## src/rtl/tpu_skew_feeder_if.sv

```systemverilog
// Operand-feed and array-edge signals between a vector source, the skew feeder and the systolic array.
// slave = feeder side, master = source/array side.
interface tpu_skew_feeder_if #(
  parameter int DIM     = 8,
  parameter int BITS_AB = 8
);
  logic                     in_valid;
  logic                     in_ready;
  logic [DIM*BITS_AB-1:0]   in_vec;
  logic                     stall;
  logic [DIM*BITS_AB-1:0]   out_vec;
  logic                     out_en;
  logic                     done;

  modport slave (
    input  in_valid, in_vec, stall,
    output in_ready, out_vec, out_en, done
  );

  modport master (
    output in_valid, in_vec, stall,
    input  in_ready, out_vec, out_en, done
  );
endinterface

```

## src/rtl/tpu_skew_feeder.sv

```systemverilog
// Buffers a DIM-vector tile, then streams it diagonally skewed (lane i delayed by i) into a systolic array edge.
// All outputs registered; a stall sampled in a cycle holds t/out_vec and clears out_en from the next cycle.
module tpu_skew_feeder #(
  parameter int DIM     = 8,
  parameter int BITS_AB = 8
) (
  input  logic                 clk,
  input  logic                 rst,
  tpu_skew_feeder_if.slave     io
);
  localparam int TW = $clog2(2*DIM);
  localparam int CW = $clog2(DIM);

  typedef enum logic [1:0] {IDLE, LOAD, STREAM, DONE} state_e;

  state_e                  state_q;
  logic [CW-1:0]           cnt_q;
  logic [TW-1:0]           t_q;
  logic [TW-1:0]           t_d;
  logic [BITS_AB-1:0]      vec_buf_q [DIM][DIM];
  logic [DIM*BITS_AB-1:0]  out_vec_q;
  logic [DIM*BITS_AB-1:0]  skew_d;
  logic                    out_en_q;
  logic                    done_q;
  logic                    in_ready_q;
  logic                    hs;

  assign hs = io.in_valid && in_ready_q;

  // Index of the diagonal that will be on the outputs after this edge.
  assign t_d = (state_q == STREAM) ? t_q + TW'(1) : '0;

  always_comb begin
    skew_d = '0;
    for (int i = 0; i < DIM; i++) begin
      for (int k = 0; k < DIM; k++) begin
        if (int'(t_d) == k + i) begin
          skew_d[i*BITS_AB +: BITS_AB] = vec_buf_q[k][i];
        end
      end
    end
  end

  // Tile storage is deliberately not reset; a new tile always overwrites from V_0.
  always_ff @(posedge clk) begin
    if (hs) begin
      for (int i = 0; i < DIM; i++) begin
        vec_buf_q[cnt_q][i] <= io.in_vec[i*BITS_AB +: BITS_AB];
      end
    end
  end

  always_ff @(posedge clk) begin
    if (rst) begin
      state_q    <= IDLE;
      cnt_q      <= '0;
      t_q        <= '0;
      out_vec_q  <= '0;
      out_en_q   <= 1'b0;
      done_q     <= 1'b0;
      in_ready_q <= 1'b1;
    end else begin
      out_en_q <= 1'b0;
      done_q   <= 1'b0;
      case (state_q)
        IDLE, LOAD: begin
          if (hs) begin
            if (cnt_q == CW'(DIM-1)) begin
              state_q    <= STREAM;
              cnt_q      <= '0;
              t_q        <= '0;
              out_vec_q  <= skew_d;
              out_en_q   <= 1'b1;
              in_ready_q <= 1'b0;
            end else begin
              state_q <= LOAD;
              cnt_q   <= cnt_q + CW'(1);
            end
          end
        end
        STREAM: begin
          if (!io.stall) begin
            if (t_q == TW'(2*DIM-2)) begin
              state_q   <= DONE;
              out_vec_q <= '0;
              done_q    <= 1'b1;
            end else begin
              t_q       <= t_d;
              out_vec_q <= skew_d;
              out_en_q  <= 1'b1;
            end
          end
        end
        DONE: begin
          state_q    <= IDLE;
          t_q        <= '0;
          in_ready_q <= 1'b1;
        end
        default: begin
          state_q    <= IDLE;
          in_ready_q <= 1'b1;
        end
      endcase
    end
  end

  assign io.in_ready = in_ready_q;
  assign io.out_vec  = out_vec_q;
  assign io.out_en   = out_en_q;
  assign io.done     = done_q;

endmodule

```

## src/flat_wrapper.sv

```systemverilog
// flat-port wrapper written by rule: the top's interface ports become plain ports
module tpu_skew_feeder_flat 
#(
  parameter int DIM     = 8,
  parameter int BITS_AB = 8
)
  (clk, rst, io_in_valid, io_in_vec, io_stall, io_in_ready, io_out_vec, io_out_en, io_done);
  tpu_skew_feeder_if #(.DIM(DIM), .BITS_AB(BITS_AB)) io_i ();
  input  logic clk;
  input  logic rst;
  input wire logic [$bits(io_i.in_valid)-1:0] io_in_valid;
  input wire logic [$bits(io_i.in_vec)-1:0] io_in_vec;
  input wire logic [$bits(io_i.stall)-1:0] io_stall;
  output wire logic [$bits(io_i.in_ready)-1:0] io_in_ready;
  output wire logic [$bits(io_i.out_vec)-1:0] io_out_vec;
  output wire logic [$bits(io_i.out_en)-1:0] io_out_en;
  output wire logic [$bits(io_i.done)-1:0] io_done;
  assign io_i.in_valid = io_in_valid;
  assign io_i.in_vec = io_in_vec;
  assign io_i.stall = io_stall;
  assign io_in_ready = io_i.in_ready;
  assign io_out_vec = io_i.out_vec;
  assign io_out_en = io_i.out_en;
  assign io_done = io_i.done;
  tpu_skew_feeder #(.DIM(DIM), .BITS_AB(BITS_AB)) u_core (.clk(clk), .rst(rst), .io(io_i));
endmodule
```

## config.mk

```make
export PLATFORM = ihp-sg13g2
export DESIGN_NAME = tpu_skew_feeder_flat
export DESIGN_NICKNAME = d
export VERILOG_FILES = /design/src/rtl/tpu_skew_feeder_if.sv /design/src/rtl/tpu_skew_feeder.sv /design/src/flat_wrapper.sv
export SDC_FILE = /design/constraint.sdc
export NUM_CORES = 1
export LEC_CHECK = 0
export ABC_AREA = 1
export BUFFER_PORTS_ARGS = -buffer_cell sg13g2_buf_2
export CORE_MARGIN = 25
export CORE_UTILIZATION = 60
export DETAILED_ROUTE_END_ITERATION = 8
export GPL_ROUTABILITY_DRIVEN = 0
export PLACE_DENSITY = 0.82
export SYNTH_ARGS = -nofsm -noshare
export SYNTH_HDL_FRONTEND = slang
export SYNTH_SLANG_ARGS = --single-unit
```

## constraint.sdc

```tcl
create_clock -name clk -period 1.7 [get_ports clk]
set_input_delay 0.17 -clock clk [delete_from_list [all_inputs] [get_ports clk]]
set_output_delay 0.17 -clock clk [all_outputs]
set_load 0.01 [all_outputs]
```

## ihp-sg13g2_excerpts/config.mk

```make
# Excerpt of ihp-sg13g2/config.mk
# A value set with ?= is a default, which the design's own settings replace.
export DONT_USE_CELLS += \
sg13g2_lgcp_1 \
sg13g2_sighold \
sg13g2_slgcp_1 \
sg13g2_dfrbp_2
export IO_PLACER_V ?= Metal2
export IO_PLACER_H ?= Metal3
export CORE_MARGIN ?= 17.5
export PLACE_DENSITY ?= 0.65
export MIN_ROUTING_LAYER    ?= Metal2
export MAX_ROUTING_LAYER    ?= Metal5
```

## ihp-sg13g2_excerpts/tech.lef

```lef
# Excerpt of ihp-sg13g2/lef/sg13g2_tech.lef
LAYER Metal1
  TYPE ROUTING ;
  DIRECTION HORIZONTAL ;
  PITCH 0.42 ;
  WIDTH 0.16 ;
END Metal1
LAYER Metal2
  TYPE ROUTING ;
  DIRECTION VERTICAL ;
  PITCH 0.48 ;
  WIDTH 0.20 ;
END Metal2
LAYER Metal3
  TYPE ROUTING ;
  DIRECTION HORIZONTAL ;
  PITCH 0.42 ;
  WIDTH 0.20 ;
END Metal3
LAYER Metal4
  TYPE ROUTING ;
  DIRECTION VERTICAL ;
  PITCH 0.48 ;
  WIDTH 0.20 ;
END Metal4
LAYER Metal5
  TYPE ROUTING ;
  DIRECTION HORIZONTAL ;
  PITCH 0.42 ;
  WIDTH 0.20 ;
END Metal5
# Excerpt of ihp-sg13g2/lef/sg13g2_stdcell.lef
SITE CoreSite
  CLASS CORE ;
  SIZE 0.48 BY 3.78 ;
END CoreSite
```

## ihp-sg13g2_excerpts/setRC.tcl

```tcl
# Excerpt of ihp-sg13g2/setRC.tcl
# Resistance in kohm and capacitance in pF, per um of wire. Final timing uses extracted values instead.
set_layer_rc -layer Metal2 -resistance 2.53519E-03 -capacitance 1.69121E-04
set_layer_rc -layer Metal3 -resistance 1.54329E-03 -capacitance 1.82832E-04
set_layer_rc -layer Metal4 -resistance 6.31424E-04 -capacitance 1.66454E-04
set_layer_rc -layer Metal5 -resistance 6.84051E-04 -capacitance 8.57431E-05
set_wire_rc -signal -resistance 2.07259E-03 -capacitance 1.73072E-04
set_wire_rc -clock -resistance 2.48603E-03 -capacitance 1.44812E-04
```

## ihp-sg13g2_excerpts/cells.lib

```liberty
/* Parts of the Liberty data used for synthesis and timing (excerpt, values as in the source).
   Cells: for some kinds of gate, the type with the most instances after synthesis (run 1). Some
   cells of the worst setup path after layout (run 1) are included. Some of that path's arcs have
   their delay table, with only the index points near the path's slews and loads. Other cells,
   attributes and tables are omitted. */
/* ihp-sg13g2/lib/sg13g2_stdcell_typ_1p20V_25C.lib */
library (sg13g2_stdcell_typ_1p20V_25C) {
  delay_model : table_lookup;
  capacitive_load_unit (1,pf);
  leakage_power_unit : "1pW";
  time_unit : "1ns";
  voltage_unit : "1V";
  nom_temperature : 25;
  nom_voltage : 1.2;
  operating_conditions (sg13g2_stdcell_typ_1p20V_25C) {
    process : 1;
    temperature : 25;
    voltage : 1.2;
  }
  lu_table_template (TIMING_DELAY_7x7ds1) {
    variable_1 : input_net_transition;
    variable_2 : total_output_net_capacitance;
  }
  cell (sg13g2_buf_1) {
    area : 7.2576;
    cell_leakage_power : 110.317;
    pin (X) {
      direction : "output";
      function : "A";
      max_capacitance : 0.3;
    }
    pin (A) {
      direction : "input";
      capacitance : 0.00226339;
    }
  }
  cell (sg13g2_buf_8) {
    area : 23.5872;
    pin (X) {
      direction : "output";
      function : "A";
      max_capacitance : 2.4;
      timing () {
        related_pin : "A";
        timing_sense : positive_unate;
        timing_type : combinational;
        cell_rise (TIMING_DELAY_7x7ds1) {
          index_1 ("0.0186, 0.0966, 0.174, 0.3294");
          index_2 ("0.001, 0.1872");
          values ( \
            "0.0558704, 0.128711", \
            "0.0936785, 0.167695", \
            "0.118276, 0.194256", \
            "0.153844, 0.234287" \
          );
        }
      }
    }
    pin (A) {
      direction : "input";
      capacitance : 0.00856578;
    }
  }
  cell (sg13g2_dfrbpq_1) {
    area : 48.9888;
    cell_leakage_power : 510.516;
    pin (Q) {
      direction : "output";
      function : "IQ";
      max_capacitance : 0.3;
      timing () {
        related_pin : "CLK";
        timing_sense : non_unate;
        timing_type : rising_edge;
        cell_rise (TIMING_DELAY_7x7ds1) {
          index_1 ("0.0186, 0.0966");
          index_2 ("0.0234, 0.039");
          values ( \
            "0.221556, 0.264872", \
            "0.259702, 0.303134" \
          );
        }
      }
    }
    pin (CLK) {
      direction : "input";
      capacitance : 0.00276968;
    }
    pin (D) {
      direction : "input";
      capacitance : 0.00141962;
    }
    pin (RESET_B) {
      direction : "input";
      capacitance : 0.00508666;
    }
    ff (IQ,IQN) {
      clear : "RESET_B'";
      clocked_on : "CLK";
      next_state : "D";
    }
  }
  cell (sg13g2_nand2_1) {
    area : 7.2576;
    cell_leakage_power : 81.2456;
    pin (Y) {
      direction : "output";
      function : "!(A*B)";
      max_capacitance : 0.3;
    }
    pin (A) {
      direction : "input";
      capacitance : 0.00288593;
    }
    pin (B) {
      direction : "input";
      capacitance : 0.00297812;
    }
  }
  cell (sg13g2_nand2_2) {
    area : 10.8864;
    pin (Y) {
      direction : "output";
      function : "!(A*B)";
      max_capacitance : 0.6;
      timing () {
        related_pin : "A";
        timing_sense : negative_unate;
        timing_type : combinational;
        cell_fall (TIMING_DELAY_7x7ds1) {
          index_1 ("0.0186, 0.0966, 0.174");
          index_2 ("0.001, 0.0468");
          values ( \
            "0.027759, 0.128487", \
            "0.0486642, 0.169885", \
            "0.0604594, 0.205843" \
          );
        }
      }
    }
    pin (A) {
      direction : "input";
      capacitance : 0.00559162;
    }
    pin (B) {
      direction : "input";
      capacitance : 0.00571313;
    }
  }
  cell (sg13g2_nor2_1) {
    area : 7.2576;
    cell_leakage_power : 82.9235;
    pin (Y) {
      direction : "output";
      function : "!(A+B)";
      max_capacitance : 0.3;
    }
    pin (A) {
      direction : "input";
      capacitance : 0.00304068;
    }
    pin (B) {
      direction : "input";
      capacitance : 0.00291906;
    }
  }
  cell (sg13g2_nor3_2) {
    area : 16.3296;
    pin (Y) {
      direction : "output";
      function : "!(A+B+C)";
      max_capacitance : 0.6;
      timing () {
        related_pin : "C";
        timing_sense : negative_unate;
        timing_type : combinational;
        cell_rise (TIMING_DELAY_7x7ds1) {
          index_1 ("0.0186, 0.0966");
          index_2 ("0.001, 0.0468, 0.078");
          values ( \
            "0.0462979, 0.253526, 0.390759", \
            "0.0695274, 0.282839, 0.420789" \
          );
        }
      }
    }
    pin (A) {
      direction : "input";
      capacitance : 0.00575969;
    }
    pin (B) {
      direction : "input";
      capacitance : 0.0057518;
    }
    pin (C) {
      direction : "input";
      capacitance : 0.00557185;
    }
  }
  cell (sg13g2_o21ai_1) {
    area : 9.072;
    cell_leakage_power : 126.64;
    pin (Y) {
      direction : "output";
      function : "!((A1+A2)*B1)";
      max_capacitance : 0.3;
    }
    pin (A1) {
      direction : "input";
      capacitance : 0.00337155;
    }
    pin (A2) {
      direction : "input";
      capacitance : 0.0033406;
    }
    pin (B1) {
      direction : "input";
      capacitance : 0.00320963;
    }
  }
}
```

# == Word level (Yosys, flattened, before mapping) ==
# Memories as Yosys holds them, arrays and structs flattened.
# Cells that the tools add are included.
# word_totals
regBits,76
ram_bits,512
input_bits,68
out_inout_bits,67
wordCells,139
n_memories,1
# op_classes
addsub,2
eq_ne,24
muxes,92
bitwise_logic,1
n_reduce_logical,12
# mem_list
name,words,word_bits,rd,rd_clocked_by_memory_dff,write_ports,line,source
u_core.vec_buf_q,8,64,8,0,1,tpu_skew_feeder.sv:20,logic [BITS_AB-1:0] vec_buf_q [DIM][DIM];
# ops
op,n
$mux W8,64
$mux W64,4
$pmux W64 S2,1
$eq A4 B4 Y1 const B,9
$mux W4,5
$eq A4 B3 Y1 const B,4
$pmux W4 S3,1
$mux W1,9
$eq A4 B2 Y1 const B,2
$mux W2,4
$reduce_and A4 Y1,2
$ne A2 B2 Y1 const B,3
$pmux W2 S3,1
$reduce_and A3 Y1,2
$add A4 B1 Y4 const B,1
$eq A2 B2 Y1 const B,2
$logic_not A4 Y1,1
$ne A2 B1 Y1 const B,2
$pmux W1 S2,2
$reduce_bool A2 Y1,2
$add A3 B1 Y3 const B,1
$eq A3 B3 Y1 const B,1
$mux W3,1
$reduce_or A3 Y1,1
other kinds (6),6

# == Longest topological paths before layout ==
# Gate-level depths: netlist (run 1).
# depth
word_depth,14
depth_mapped,15
depth_no_buf,11

# == Worst setup path after synthesis (run 1) ==
# No wires, ideal clock.
# synth_timing
path_type,register to register
from,reg u_core.state_q[1]
to,"reg u_core.out_vec_q[24], in the netlist u_core.io.out_vec[24]"
setup_time_ps,122
arrival_time_ps,1144
t_required_ps,1578
slack_ps,434
stages_incl_launch_ff,13
path_buffers,3
synth_period_minus_slack_ps,1266
cell_sequence,dfrbpq_1 -> buf_8 -> inv_4 -> nor2_2 -> nor2b_2 -> nand2_2 -> buf_8 -> nor3_2 -> buf_8 -> nand2_2 -> nand2_1 -> nor2b_1 -> a21oi_2
# synth_via
elab_chain_len,14
elab_cells_between_ends,31
classes_between,13 x eq/ne; 14 x mux; 4 x reduce/logical
# synth_rtl
element,line,source
"start, declared",tpu_skew_feeder.sv:16,state_e state_q;
"start signal, assigned",tpu_skew_feeder.sv:55,state_q <= IDLE;
"start signal, assigned",tpu_skew_feeder.sv:69,state_q <= STREAM;
"start signal, assigned",tpu_skew_feeder.sv:76,state_q <= LOAD;
$eq A2 B2 Y1,"tpu_skew_feeder.sv:31, tpu_skew_feeder.sv:65",
$mux W4,tpu_skew_feeder.sv:31,assign t_d = (state_q == STREAM) ? t_q + TW'(1) : '0;
$eq A4 B3 Y1,tpu_skew_feeder.sv:37,if (int'(t_d) == k + i) begin
$mux W8 (8 in a row),tpu_skew_feeder.sv:37,
$mux W64 (on tied branches),"tpu_skew_feeder.sv:83, tpu_skew_feeder.sv:68",
$mux W64 (on tied branches),"tpu_skew_feeder.sv:82, tpu_skew_feeder.sv:67",
$pmux W64 S2,tpu_skew_feeder.sv:65,case (state_q)
"end signal, assigned",tpu_skew_feeder.sv:72,out_vec_q <= skew_d;
"end signal, assigned",tpu_skew_feeder.sv:89,out_vec_q <= skew_d;
"end, declared",tpu_skew_feeder.sv:21,logic [DIM*BITS_AB-1:0] out_vec_q;
# Parallel ways exist; a longest one is shown, timed or not. The select of a mux whose other input is x is not followed.
# A chain may end at the register's enable or synchronous reset.

# == Final worst setup path (run 1) ==
# layout_timing
from,reg u_core.state_q[1]
to,"reg u_core.out_vec_q[36], in the netlist u_core.io.out_vec[36]"
# layout_via
elab_chain_len,14
elab_cells_between_ends,31
classes_between,13 x eq/ne; 14 x mux; 4 x reduce/logical
# layout_rtl
element,line
$eq A2 B2 Y1,"tpu_skew_feeder.sv:31, tpu_skew_feeder.sv:65"
$mux W4,tpu_skew_feeder.sv:31
$eq A4 B4 Y1,tpu_skew_feeder.sv:37
$mux W8 (8 in a row),tpu_skew_feeder.sv:37
$mux W64 (on tied branches),"tpu_skew_feeder.sv:83, tpu_skew_feeder.sv:68"
$mux W64 (on tied branches),"tpu_skew_feeder.sv:82, tpu_skew_feeder.sv:67"
$pmux W64 S2,tpu_skew_feeder.sv:65
# Parallel ways exist; a longest one is shown, timed or not. The select of a mux whose other input is x is not followed.

# == Use of the excerpt's cells after synthesis (run 1) ==
# synth_cells_by_type
cell,n,area_um2
nand2_1,908,6589.9
dfrbpq_1,588,28805.4
o21ai_1,586,5316.2
nor2_1,157,1139.4
buf_1,132,958.0
nand2_2,36,391.9
buf_8,21,495.3
nor3_2,4,65.3
other types (19),608,5490.3
all cells,3040,49251.9

# == Cell delays on the worst setup path of the routed design (run 1) ==
# Loads are pin plus wire capacitance. Wire resistance can move a delay away from a plain table lookup.
# layout_path_start
path_type,register to register
launch_clock_arrival_ns,0.3263
# layout_path_arcs
cell,arc,edges,input_wire_delay_ns,in_slew_ns,load_cap_pF,cell_delay_ns,t_out_ns
dfrbpq_1,CLK -> Q,rise -> rise,0.0000,0.0241,0.0299,0.2420,0.5684
inv_4,A -> Y,rise -> fall,0.0003,0.1267,0.0134,0.0478,0.6165
nor2_2,B -> Y,fall -> rise,0.0000,0.0326,0.0281,0.1190,0.7355
nor2b_2,B_N -> Y,rise -> rise,0.0002,0.1298,0.0135,0.1646,0.9003
nand2_2,A -> Y,rise -> fall,0.0001,0.0737,0.0275,0.1089,1.0093
buf_1,A -> X,fall -> fall,0.0002,0.0980,0.0157,0.1229,1.1324
nor3_2,C -> Y,fall -> rise,0.0002,0.0583,0.0215,0.1522,1.2848
buf_8,A -> X,rise -> rise,0.0002,0.1664,0.0740,0.1446,1.4296
buf_2,A -> X,rise -> rise,0.0018,0.0535,0.0750,0.1815,1.6129
nand2_1,A -> Y,rise -> fall,0.0011,0.1583,0.0042,0.0819,1.6959
nand2_1,B -> Y,fall -> rise,0.0000,0.0591,0.0055,0.0545,1.7504
nor2b_1,A -> Y,rise -> fall,0.0000,0.0422,0.0044,0.0373,1.7878
a21oi_1,A1 -> Y,fall -> rise,0.0000,0.0281,0.0028,0.0608,1.8486
# layout_capture
arrival_time_ns,1.8486
t_required_ns,1.8954
slack_ns,0.0468

==> metrics.log, run 1 <==
INFO  metric synth_ff_type = sg13g2_dfrbpq_1
INFO  metric finalCritPeriodShare = 0.972
INFO  metric floorplan.die_area = 0.113 sq mm
INFO  metric drt_iter0_drc = 1407
INFO  metric avgViaCountPerCell = 5.73
INFO  metric synth_seq_cells = 588
INFO  metric routed_wirelength = 104000 um
INFO  metric critical_path_class = flop to flop
INFO  metric count_of_endpoints_failing_setup_in_the_final_report = 0
INFO  metric syn2layout_area_growth = 22.0%
INFO  metric hold_path.startpoint = rst
INFO  metric drv_fanout = 1
INFO  metric drv.max_cap_violation_count = 0
INFO  metric remaining_drc_errors = 0
INFO  metric die_height = 337 um
INFO  metric yosysTopAreaCell = sg13g2_dfrbpq_1
INFO  metric clkLatencyLatePin = 0.33 ns
INFO  metric design.core.area = 0.0810 sq mm
INFO  metric critical_path.cell_chain = inv_4 > nor2_2 > nor2b_2 > nand2_2 > buf_1 > nor3_2 > buf_8 > buf_2 > nand2_1 > nand2_1 > nor2b_1 > a21oi_1
INFO  metric cp_common_cell = sg13g2_nand2_1
INFO  metric worstReg2RegEnd = u_core.io.out_vec[36]$_SDFFE_PP0P_
INFO  metric post_synth.cell_area_avg = 16.2 sq um
INFO  metric synthTopCellsByArea = sg13g2_dfrbpq_1 58%, sg13g2_nand2_1 13%, sg13g2_o21ai_1 11%
INFO  metric finalNetCount = 4060
INFO  metric routedWlPerCell = 25.9 um
INFO  metric achievable-frequency = 0.605 GHz
INFO  metric total_via_count_in_the_routed_design = 22900
INFO  metric reg2reg_from = u_core.state_q[1]$_SDFFE_PP0P_
INFO  metric initial_antenna_violation_count = 0
INFO  metric clock_pin_transition_on_the_worst_setup_and_hold_timing_paths = 0.02 ns
INFO  metric critPathSlowestCell = sg13g2_dfrbpq_1
INFO  metric area_taken_by_multi_input_logic_gates = 0.0177 sq mm
INFO  metric maxSlewHeadroom = 0.824
INFO  metric syn-cell-area = 0.0493 sq mm
INFO  metric synth.cells.most_frequent = 908 x sg13g2_nand2_1, 588 x sg13g2_dfrbpq_1, 586 x sg13g2_o21ai_1, 208 x sg13g2_nand3_1, 157 x sg13g2_nor2_1
INFO  metric yosysUniqueCellTypes = 27
INFO  metric setup_skew = 0.00663 ns
INFO  metric largest_family_of_logic_cells_by_synthesized_area = simple AND/OR/NAND/NOR gates
INFO  metric grt_pass1_vias = 22700
INFO  metric vdd.ir_drop.worst = 11900 uV
INFO  metric power.static_leakage = 1670 nW
INFO  metric fillers = 3618
INFO  metric postLayoutCoreUtil = 0.742
INFO  metric ios = 135
INFO  metric synth.yosys.seq_area_share = 0.585
INFO  metric period_needed = 1.65 ns
INFO  metric post-route-worst-setup-slack = 0.0468 ns
INFO  metric synth_xor_area_frac = 0
INFO  metric detailed_place_hpwl = 76200 um
INFO  metric post_place_setup_slack = 0.0487 ns
INFO  metric die_width = 337 um
INFO  metric antenna_cells_inserted = 0
INFO  metric worst_hold_path.num_cells = 3
INFO  metric numPortBuffers = 134
INFO  metric synth_top_area_frac = 0.585
INFO  metric ant_nets = 0
INFO  metric area_share_of_and_or_nand_nor_cells_after_synthesis = 0.236
INFO  metric grt_overflow = 0
INFO  metric seq_area = 0.0288 sq mm
INFO  metric worst_r2r_path_depth = 12
INFO  metric worst_ep_required_time = 1.90 ns
INFO  metric slowest_delay = 0.24 ns
INFO  metric row_count = 75
INFO  metric totalNegativeSetupSlack = 0 ns
INFO  metric grt_start_max_net_pins = 17
INFO  metric cp_endpoint_kind = flop
INFO  metric worstHoldEndpoint = u_core.io.out_vec[47]$_SDFFE_PP0P_
INFO  metric clock_tree.root_cell = sg13g2_buf_16
INFO  metric share_of_cell_area_taken_by_muxes_after_synthesis = 0
INFO  metric detail_route.first_pass.iterations = 5
INFO  metric largest_fanout_on_the_critical_path = 8
INFO  metric final_layout_size_suffix_gt1_frac = 0.106
INFO  metric timing.reg2reg.setup_slack = 0.05 ns
INFO  metric grt_util_all_layers = 0.117
INFO  metric report.final.slew_viol_count = 0
INFO  metric synth.yosys.warnings = 1
INFO  metric violations = max-fanout violations
INFO  metric tritoncts.num_buffers = 91
INFO  metric rsz0062_at_grt = true
INFO  metric wire_length_of_the_first_global_routing_pass = 158000 um
INFO  metric clock-sinks = 588
INFO  metric synth.most_common_cell = sg13g2_nand2_1
INFO  metric worst_pin_slew = 0.442 ns
INFO  metric cts_buffer_depth = 3
INFO  metric synth_compound_gate_area_share = 0.123
INFO  metric tritoncts_clock_tree = done
INFO  metric cp.arrival = 1.85 ns
INFO  metric report.final.hold_viol_count = 0
INFO  metric powerDensity = 601 mW/mm^2
INFO  metric run_status = finished, violations left
INFO  metric synth_instances = 3040
INFO  metric timing.critical_path.from_type = flop
INFO  metric min-delay-path-class = primary input to flop
INFO  metric tapcell.inserted = 0
INFO  metric htree_levels = 4
INFO  metric start_util = 0.608
INFO  metric postCtsHoldBufs = 0
-- state kept, by name, summed over array words and instances, names as in the netlist --
register            cells
u_core.vec_buf_q      512
u_core.cnt_q            3
u_core.io.out_vec      64
u_core.io.in_ready      1
u_core.io.done          1
u_core.t_q              4
u_core.io.out_en        1
u_core.state_q          2
-- worst max-delay path by stage --
stage | startpoint | end | slack (ns)
final | u_core.state_q[1]$_SDFFE_PP0P_ | u_core.io.out_vec[36]$_SDFFE_PP0P_ | 0.05
after global routing | u_core.state_q[1]$_SDFFE_PP0P_ | u_core.io.out_vec[31]$_SDFFE_PP0P_ | -0.04
after CTS | u_core.t_q[0]$_SDFFE_PP0P_ | u_core.io.out_vec[29]$_SDFFE_PP0P_ | 0.02
after detailed placement | u_core.t_q[0]$_SDFFE_PP0P_ | u_core.io.out_vec[17]$_SDFFE_PP0P_ | 0.05
after global placement | u_core.t_q[0]$_SDFFE_PP0P_ | u_core.io.out_vec[18]$_SDFFE_PP0P_ | 0.11
after floorplan | u_core.state_q[1]$_SDFFE_PP0P_ | u_core.io.out_vec[24]$_SDFFE_PP0P_ | 0.43
-- through the flow --
| stage | total power, mW | instance area, sq um | cells | hold slack (ns) |
|---|---|---|---|---|
| 2_1_floorplan | 23.1 | 53500 | 3627 | 0.266 |
| 3_3_place_gp | 23.6 | 55500 | 3889 | 0.275 |
| 3_5_place_dp | 23.7 | 55500 | 3889 | 0.279 |
| 4_1_cts | 36.0 | 59900 | 3987 | 0.0506 |
| 5_1_grt | 37.0 | 60100 | 3997 | 0.0450 |
| 6_report | 36.1 | 60100 | 3997 | 0.102 |
-- report_power, final --
part | internal [mW] | total, mW | switching, mW
Clock | 8.28 | 12.4 | 4.16
Combinational | 0.733 | 1.78 | 1.05
Sequential | 21.3 | 21.9 | 0.648
Total | 30.3 | 36.1 | 5.86
-- worst max-delay path: cells and delay by family (launching register included) --
kind / cells / cell delay, ns
compound gates: 1 / 0.06
buf+inv: 4 / 0.49
flops: 1 / 0.24
simple gates: 7 / 0.71
-- area by class of cell --
cell class              count  area share
tie cells                 588      0.0710
clock inverters             1    0.000181
inverters                 100     0.00927
multi-input cells        2133       0.295
clock buffers              97      0.0732
repair buffers            490      0.0724
flip-flops and latches    588       0.479
-- routing by layer --
layer | up-vias | GRT usage | wire length [um]
Metal2 | 10400 | 0.293 | 53600
Metal3 | 747 | 0.186 | 44900
Metal5 | - | 0 | 127
Metal4 | 17 | 0.00170 | 4900
Metal1 | 11700 | - | -
-- cell families (layout without fill, tap and decap cells) --
logic type | after synthesis | after routing
other | 1 | 588
AO/OA/AOI/OAI | 657 | 657
flip-flops | 588 | 588
AND/OR/NAND/NOR | 1476 | 1476
buffers and inverters | 318 | 688
-- repair_timing --
action,in CTS,in global routing
setup buffers,0,10
setup endpoints to repair,2,55
gates resized for setup,2,13
cloned,0,0
pin swaps,0,4
-- placed cells by master, fill, tap and decap left out --
master           instances
sg13g2_inv_2             4
sg13g2_a221oi_1          1
sg13g2_nand2b_1          1
sg13g2_tiehi           588
sg13g2_o21ai_1         586
sg13g2_nand3_1         208
sg13g2_buf_8            14
sg13g2_nor2b_2           3
sg13g2_inv_1            95
sg13g2_a21oi_2          18
sg13g2_a22oi_1           1
sg13g2_nor4_1            2
sg13g2_dfrbpq_1        588
sg13g2_buf_4            28
sg13g2_inv_4             2
sg13g2_a21o_1            4
sg13g2_nor3_1           20
sg13g2_nand2_1         907
sg13g2_a21oi_1          47
sg13g2_nand4_1           9
sg13g2_nor2_1          156
sg13g2_nor2b_1         112
sg13g2_nor3_2            4
sg13g2_buf_1           248
sg13g2_nor2_2           17
sg13g2_buf_16           97
sg13g2_nand2_2          37
sg13g2_buf_2           200
(Power assumes the default switching activity.)
==> run 2, diff against run 1 <==
--- a/config.mk
+++ b/config.mk
@@ -11,6 +11,7 @@
 export CORE_UTILIZATION = 60
 export DETAILED_ROUTE_END_ITERATION = 8
 export GPL_ROUTABILITY_DRIVEN = 0
+export MAX_ROUTING_LAYER = Metal4
 export PLACE_DENSITY = 0.82
 export SYNTH_ARGS = -nofsm -noshare
 export SYNTH_HDL_FRONTEND = slang
==> run 2 against run 1 <==
The flow still finishes with violations (max-fanout violations). Total power unchanged. Final area barely moved. Via count fell by 0.77%. Clock-buffer cell count unchanged. First-iteration DRC count up 1.6%. Hold slack worse by 0.0028 ns. Global-route usage increased by 4.5 points. Utilization about the same. Sequential share of layout area barely moved. Setup slack better by 0.040 ns. Final cell count about the same. Combinational power is essentially flat.
==> metrics.log, run 2 (synthesis gave the netlist of run 1 again) <==
INFO  metric run_status = finished, violations left (unchanged)
INFO  metric violations = max-fanout violations (unchanged)
INFO  metric maxSlewHeadroom = 0.820 (was 0.824)
INFO  metric drt_iter0_drc = 1430 (was 1407)
INFO  metric critical_path.cell_chain = inv_1 > nand2_1 > nor2_1 > inv_1 > nor3_2 > buf_2 > buf_2 > nand2_1 > nand2_1 > nor2_1 > a21oi_1 (was inv_4 > nor2_2 > nor2b_2 > nand2_2 > buf_1 > nor3_2 > buf_8 > buf_2 > nand2_1 > nand2_1 > nor2b_1 > a21oi_1)
INFO  metric ios = 135 (unchanged)
INFO  metric critical_path_class = flop to flop (unchanged)
INFO  metric routed_wirelength = 103000 um (was 104000 um)
INFO  metric tapcell.inserted = 0 (unchanged)
INFO  metric numPortBuffers = 134 (unchanged)
INFO  metric grt_util_all_layers = 0.162 (was 0.117)
INFO  metric routedWlPerCell = 25.9 um (about the same)
INFO  metric top_register = u_core.vec_buf_q (unchanged)
INFO  metric clock-sinks = 588 (unchanged)
INFO  metric tritoncts_clock_tree = done (unchanged)
INFO  metric final_cell_mix = 907 x sg13g2_nand2_1, 588 x sg13g2_tiehi, 587 x sg13g2_dfrbpq_1 (was 907 x sg13g2_nand2_1, 588 x sg13g2_dfrbpq_1, 588 x sg13g2_tiehi)
INFO  metric report.final.hold_viol_count = 0 (unchanged)
INFO  metric detail_route.first_pass.iterations = 7 (was 5)
INFO  metric internal-power = 30.3 mW (about the same)
INFO  metric cp_endpoint_kind = flop (unchanged)
INFO  metric timing.critical_path.from_type = flop (unchanged)
INFO  metric worst_ep_required_time = 1.90 ns (about the same)
INFO  metric largest_fanout_on_the_critical_path = 8 (unchanged)
INFO  metric detailed_place_hpwl = 76200 um (unchanged)
INFO  metric drv_fanout = 1 (unchanged)
INFO  metric rsz0062_at_grt = true (unchanged)
INFO  metric floorplan.die_area = 0.113 sq mm (unchanged)
INFO  metric antenna_cells_inserted = 0 (unchanged)
INFO  metric cp_common_cell = sg13g2_nand2_1 (unchanged)
INFO  metric setup_skew = 0.00568 ns (was 0.00663 ns)
INFO  metric post-route-worst-setup-slack = 0.0866 ns (was 0.0468 ns)
INFO  metric grt_start_max_net_pins = 17 (unchanged)
INFO  metric post_place_setup_slack = 0.0487 ns (unchanged)
INFO  metric power_frac_seq = 0.606 (about the same)
INFO  metric die_height = 337 um (unchanged)
INFO  metric avgViaCountPerCell = 5.69 (was 5.73)
INFO  metric clkLatencyLatePin = 0.33 ns (about the same)
INFO  metric power.share.switching = 0.162 (about the same)
INFO  metric final_layout_size_suffix_gt1_frac = 0.106 (about the same)
INFO  metric postCtsHoldBufs = 0 (unchanged)
INFO  metric switching_power = 5.86 mW (about the same)
INFO  metric remaining_drc_errors = 0 (unchanged)
INFO  metric final-instance-count-excl-fill = 3996 (was 3997)
INFO  metric critPathSlowestCell = sg13g2_dfrbpq_1 (unchanged)
INFO  metric total_via_count_in_the_routed_design = 22700 (was 22900)
INFO  metric report.final.slew_viol_count = 0 (unchanged)
INFO  metric totalNegativeSetupSlack = 0 ns (unchanged)
INFO  metric start_util = 0.608 (unchanged)
INFO  metric cp.arrival = 1.82 ns (was 1.85 ns)
INFO  metric vdd.ir_drop.worst = 11900 uV (about the same)
INFO  metric count_of_endpoints_failing_setup_in_the_final_report = 0 (unchanged)
INFO  metric tritoncts.num_buffers = 91 (unchanged)
INFO  metric slowest_delay = 0.21 ns (was 0.24 ns)
INFO  metric worst_pin_slew = 0.452 ns (was 0.442 ns)
INFO  metric grt_pass1_vias = 22800 (was 22700)
INFO  metric power.static_leakage = 1670 nW (about the same)
INFO  metric power.share.clock = 0.345 (was 0.344)
INFO  metric dpl_cell_area = 0.0555 sq mm (unchanged)
INFO  metric finalCritPeriodShare = 0.949 (was 0.972)
INFO  metric layout_commonest_cell = sg13g2_nand2_1 (unchanged)
INFO  metric initial_antenna_violation_count = 0 (unchanged)
INFO  metric period_needed = 1.61 ns (was 1.65 ns)
INFO  metric clock_tree.root_cell = sg13g2_buf_16 (unchanged)
INFO  metric post-route-cell-area = 0.0601 sq mm (about the same)
INFO  metric ant_nets = 0 (unchanged)
INFO  metric htree_levels = 4 (unchanged)
INFO  metric grt_overflow = 0 (unchanged)
INFO  metric dpl.cell_count = 3889 (unchanged)
INFO  metric achievable-frequency = 0.620 GHz (was 0.605 GHz)
INFO  metric p_comb_frac = 0.049 (about the same)
INFO  metric finalNetCount = 4059 (was 4060)
INFO  metric design.core.area = 0.0810 sq mm (unchanged)
INFO  metric powerDensity = 601 mW/mm^2 (about the same)
INFO  metric clock_pin_transition_on_the_worst_setup_and_hold_timing_paths = 0.02 ns (about the same)
INFO  metric largest_register_ffs = 512 (unchanged)
INFO  metric wire_length_of_the_first_global_routing_pass = 158000 um (about the same)
INFO  metric drv.max_cap_violation_count = 0 (unchanged)
INFO  metric min-delay-path-class = primary input to flop (unchanged)
INFO  metric cts_buffer_depth = 3 (unchanged)
INFO  metric row_count = 75 (unchanged)
INFO  metric die_width = 337 um (unchanged)
INFO  metric syn2layout_area_growth = 22.0% (about the same)
INFO  metric total_power = 36.1 mW (unchanged)
[run 2: final timing paths]
path	startpoint	to	slack, ns	depth (start not counted)
max reg2reg	u_core.t_q[0]$_SDFFE_PP0P_	u_core.io.out_vec[58]$_SDFFE_PP0P_	0.09	11
min reg2reg	u_core.vec_buf_q[1][5]$_DFFE_PP_	u_core.vec_buf_q[1][5]$_DFFE_PP_	0.29	2
max	u_core.t_q[0]$_SDFFE_PP0P_	u_core.io.out_vec[58]$_SDFFE_PP0P_	0.09	11
min	rst	u_core.io.out_vec[47]$_SDFFE_PP0P_	0.1	3
[run 2: critical path, delay by kind of cell (launching register included)]
family / cells / cell delay [ns]
simple gates: 6 / 0.64
compound gates: 1 / 0.07
flops: 1 / 0.21
buf+inv: 4 / 0.58
[run 2: metrics by stage]
stage	util	hold WS, ns
2_1_floorplan	-	0.266
6_report	0.742	0.0992
5_1_grt	0.742	0.0522
3_5_place_dp	0.686	0.279
4_1_cts	0.740	0.0506
3_3_place_gp	0.686	0.275
[run 2: area by class of cell]
cell class                 instances  area (sq um)
clock buffer                      97          4400
clock inverter                     1          10.9
fill                            3616         20900
inverter                         100           557
multi-input combinational       2133         17700
sequential                       588         28800
tie                              588          4270
timing repair buffer             489          4350
[run 2: routing by layer]
metal | wire (um) | vias to the layer above | track usage
Metal2 | 54000 | 10400 | 0.292
Metal3 | 44900 | 644 | 0.186
Metal1 | - | 11700 | -
Metal4 | 4600 | 0 | 0.00245
Metal5 | 0 | - | -
[run 2: power groups by stage]
stage / Combinational, mW / Clock (mW) / Sequential (mW)
final: 1.78 / 12.4 / 21.9
after CTS: 1.73 / 12.4 / 21.9
after global placement: 1.60 / 0 / 22.0
after floorplan: 1.27 / 0 / 21.8
after global routing: 2.01 / 12.9 / 22.0
after detailed placement: 1.69 / 0 / 22.0
[run 2: what timing repair did]
action                                  in CTS  in global routing
hold endpoints to repair                     0                  0
setup buffers                                0                  9
pin swaps                                    0                  4
resized for setup                            2                 17
endpoints found under the setup margin       2                 55
==> run 3, diff against run 2 <==
--- a/config.mk
+++ b/config.mk
@@ -13,6 +13,7 @@
 export GPL_ROUTABILITY_DRIVEN = 0
 export MAX_ROUTING_LAYER = Metal4
 export PLACE_DENSITY = 0.82
+export RECOVER_POWER = 100
 export SYNTH_ARGS = -nofsm -noshare
 export SYNTH_HDL_FRONTEND = slang
 export SYNTH_SLANG_ARGS = --single-unit
==> run 3 against run 2 <==
Fmax is 0.81% higher. Setup slack better by 0.013 ns. Wire length is 0.15% lower. Utilization is 0.41 points lower. Combinational power hardly changed. Sequential share of layout area is 0.27 points higher. The run still ends with max-fanout violations unresolved. Sequential power hardly changed. Clock-buffer cell count stayed put. Non-clock buffer count stayed put. Critical path type unchanged. Register-to-register slack hardly changed. Final area is 0.55% lower.
==> metrics.log, run 3 (synthesis gave the netlist of run 1 again) <==
INFO  metric wire_length_of_the_first_global_routing_pass = 158000 um (unchanged)
INFO  metric vdd.ir_drop.worst = 14600 uV (was 11900 uV)
INFO  metric grt_start_max_net_pins = 17 (unchanged)
INFO  metric tritoncts.num_buffers = 91 (unchanged)
INFO  metric grt_util_all_layers = 0.162 (unchanged)
INFO  metric cp.arrival = 1.80 ns (was 1.82 ns)
INFO  metric power.share.clock = 0.345 (about the same)
INFO  metric ios = 135 (unchanged)
INFO  metric final_cell_mix = 907 x sg13g2_nand2_1, 588 x sg13g2_tiehi, 587 x sg13g2_dfrbpq_1 (unchanged)
INFO  metric routedWlPerCell = 25.9 um (about the same)
INFO  metric routed_wirelength = 103000 um (about the same)
INFO  metric detail_route.first_pass.iterations = 7 (unchanged)
INFO  metric power.static_leakage = 1670 nW (about the same)
INFO  metric start_util = 0.608 (unchanged)
INFO  metric power.share.switching = 0.162 (about the same)
INFO  metric remaining_drc_errors = 0 (unchanged)
INFO  metric critical_path_class = flop to flop (unchanged)
INFO  metric internal-power = 30.2 mW (was 30.3 mW)
INFO  metric top_register = u_core.vec_buf_q (unchanged)
INFO  metric cp-startpoint = u_core.t_q[0]$_SDFFE_PP0P_ (unchanged)
INFO  metric seq_area = 0.0288 sq mm (unchanged)
INFO  metric rsz0062_at_grt = true (unchanged)
INFO  metric setup_skew = 0.00582 ns (was 0.00568 ns)
INFO  metric reg2reg_from = u_core.t_q[0]$_SDFFE_PP0P_ (unchanged)
INFO  metric report.final.slew_viol_count = 0 (unchanged)
INFO  metric worst_ep_required_time = 1.90 ns (about the same)
INFO  metric tapcell.inserted = 0 (unchanged)
INFO  metric initial_antenna_violation_count = 0 (unchanged)
INFO  metric cp_endpoint_kind = flop (unchanged)
INFO  metric design.core.area = 0.0810 sq mm (unchanged)
INFO  metric grt.metal3_usage = 0.186 (unchanged)
INFO  metric grt_pass1_vias = 22800 (unchanged)
INFO  metric timing.critical_path.from_type = flop (unchanged)
INFO  metric die_width = 337 um (unchanged)
INFO  metric floorplan.die_area = 0.113 sq mm (unchanged)
INFO  metric clock_pin_transition_on_the_worst_setup_and_hold_timing_paths = 0.02 ns (about the same)
INFO  metric p_comb_frac = 0.048 (was 0.049)
INFO  metric drt_iter0_drc = 1450 (was 1430)
INFO  metric grt_busiest_layer = Metal2 (unchanged)
INFO  metric largest_fanout_on_the_critical_path = 8 (unchanged)
INFO  metric largest_register_ffs = 512 (unchanged)
INFO  metric avgViaCountPerCell = 5.70 (was 5.69)
INFO  metric grt_overflow = 0 (unchanged)
INFO  metric finalCritPeriodShare = 0.941 (was 0.949)
INFO  metric drv_fanout = 1 (unchanged)
INFO  metric postCtsHoldBufs = 0 (unchanged)
INFO  metric report.final.hold_viol_count = 0 (unchanged)
INFO  metric finalNetCount = 4059 (unchanged)
INFO  metric die_height = 337 um (unchanged)
INFO  metric period_needed = 1.60 ns (was 1.61 ns)
INFO  metric detailed_place_hpwl = 76200 um (unchanged)
INFO  metric totalNegativeSetupSlack = 0 ns (unchanged)
INFO  metric min-delay-path-class = primary input to flop (unchanged)
INFO  metric ant_nets = 0 (unchanged)
INFO  metric use_metal4 = 0.00245 (unchanged)
INFO  metric powerDensity = 604 mW/mm^2 (was 601 mW/mm^2)
INFO  metric final_layout_size_suffix_gt1_frac = 0.0783 (was 0.106)
INFO  metric hold_path.startpoint = rst (unchanged)
INFO  metric clock_tree.root_cell = sg13g2_buf_16 (unchanged)
INFO  metric run_status = finished, violations left (unchanged)
INFO  metric tritoncts_clock_tree = done (unchanged)
INFO  metric fillers = 3682 (was 3616)
INFO  metric syn2layout_area_growth = 21.3% (was 22.0%)
INFO  metric area_taken_by_multi_input_logic_gates = 0.0177 sq mm (unchanged)
INFO  metric grtUsagemetal2 = 0.292 (unchanged)
INFO  metric drv.max_cap_violation_count = 0 (unchanged)
INFO  metric numPortBuffers = 134 (unchanged)
INFO  metric worst_pin_slew = 0.441 ns (was 0.452 ns)
INFO  metric row_count = 75 (unchanged)
INFO  metric maxSlewHeadroom = 0.824 (was 0.820)
INFO  metric htree_levels = 4 (unchanged)
INFO  metric count_of_endpoints_failing_setup_in_the_final_report = 0 (unchanged)
INFO  metric postLayoutCoreUtil = 0.738 (was 0.742)
INFO  metric violations = max-fanout violations (unchanged)
INFO  metric clkLatencyLatePin = 0.32 ns (was 0.33 ns)
INFO  metric total_via_count_in_the_routed_design = 22800 (was 22700)
INFO  metric cts_buffer_depth = 3 (unchanged)
INFO  metric achievable-frequency = 0.625 GHz (was 0.620 GHz)
INFO  metric antenna_cells_inserted = 0 (unchanged)
INFO  metric power_frac_seq = 0.607 (was 0.606)
INFO  metric clock-sinks = 588 (unchanged)
INFO  metric switching_power = 5.84 mW (was 5.86 mW)
INFO  metric holdWs = 0.104 ns (was 0.0992 ns)
INFO  metric layout_commonest_cell = sg13g2_nand2_1 (unchanged)
-- run 3: cell types whose count changed in the layout (fill, tap and decap cells not counted) --
cell          previous run  this run
sg13g2_buf_1           247       359
sg13g2_buf_8            15        11
sg13g2_buf_4            27        14
sg13g2_buf_2           200       105
-- run 3: power groups by stage --
stage          Combinational, mW  Clock (mW)  Sequential, mW
2_1_floorplan               1.27           0            21.8
3_3_place_gp                1.60           0            22.0
3_5_place_dp                1.69           0            22.0
4_1_cts                     1.73        12.4            21.9
5_1_grt                     1.98        12.9            22.0
6_report                    1.75        12.4            21.9
-- run 3: worst paths after layout --
kind	endpoint	slack, ns	depth (start not counted)
setup / recovery	u_core.io.out_vec[58]$_SDFFE_PP0P_	0.1	11
hold / removal	u_core.io.out_vec[47]$_SDFFE_PP0P_	0.10	3
setup reg to reg	u_core.io.out_vec[58]$_SDFFE_PP0P_	0.1	11
hold reg to reg	u_core.vec_buf_q[0][16]$_DFFE_PP_	0.29	2
-- run 3: routing by layer --
layer / vias to the layer above / wire length [um]
Metal1: 11700 / -
Metal3: 724 / 44900
Metal5: - / 0
Metal2: 10300 / 53300
Metal4: 0 / 5110
-- run 3: layout make-up --
type	count	area share
clock inverter	1	0.000182
inverter	100	0.00932
clock buffer	97	0.0736
multi-input combinational	2133	0.296
tie	588	0.0714
timing repair buffer	489	0.0673
sequential	588	0.482
-- run 3: stage by stage --
| step | setup slack, ns | instance area (sq um) | instances | power (mW) |
|---|---|---|---|---|
| 2_1_floorplan | 0.434 | 53500 | 3627 | 23.1 |
| 3_3_place_gp | 0.110 | 55500 | 3889 | 23.6 |
| 3_5_place_dp | 0.0487 | 55500 | 3889 | 23.7 |
| 4_1_cts | 0.0156 | 59900 | 3987 | 36.0 |
| 5_1_grt | -0.0273 | 59800 | 3996 | 36.9 |
| 6_report | 0.0996 | 59800 | 3996 | 36.1 |
-- run 3: critical path, stage by stage (launching register included) --
cell and delay, ns:
sg13g2_dfrbpq_1 0.21, sg13g2_inv_1 0.09, sg13g2_nand2_1 0.10, sg13g2_nor2_1 0.19, sg13g2_inv_1 0.15, sg13g2_nor3_2 0.15
sg13g2_buf_2 0.17, sg13g2_buf_2 0.18, sg13g2_nand2_1 0.07, sg13g2_nand2_1 0.06, sg13g2_nor2_1 0.04, sg13g2_a21oi_1 0.07
-- run 3: what timing repair did --
action | in CTS | in global routing
setup endpoints to repair | 2 | 55
resized for setup | 2 | 17
pin swaps | 0 | 4
setup buffers | 0 | 9
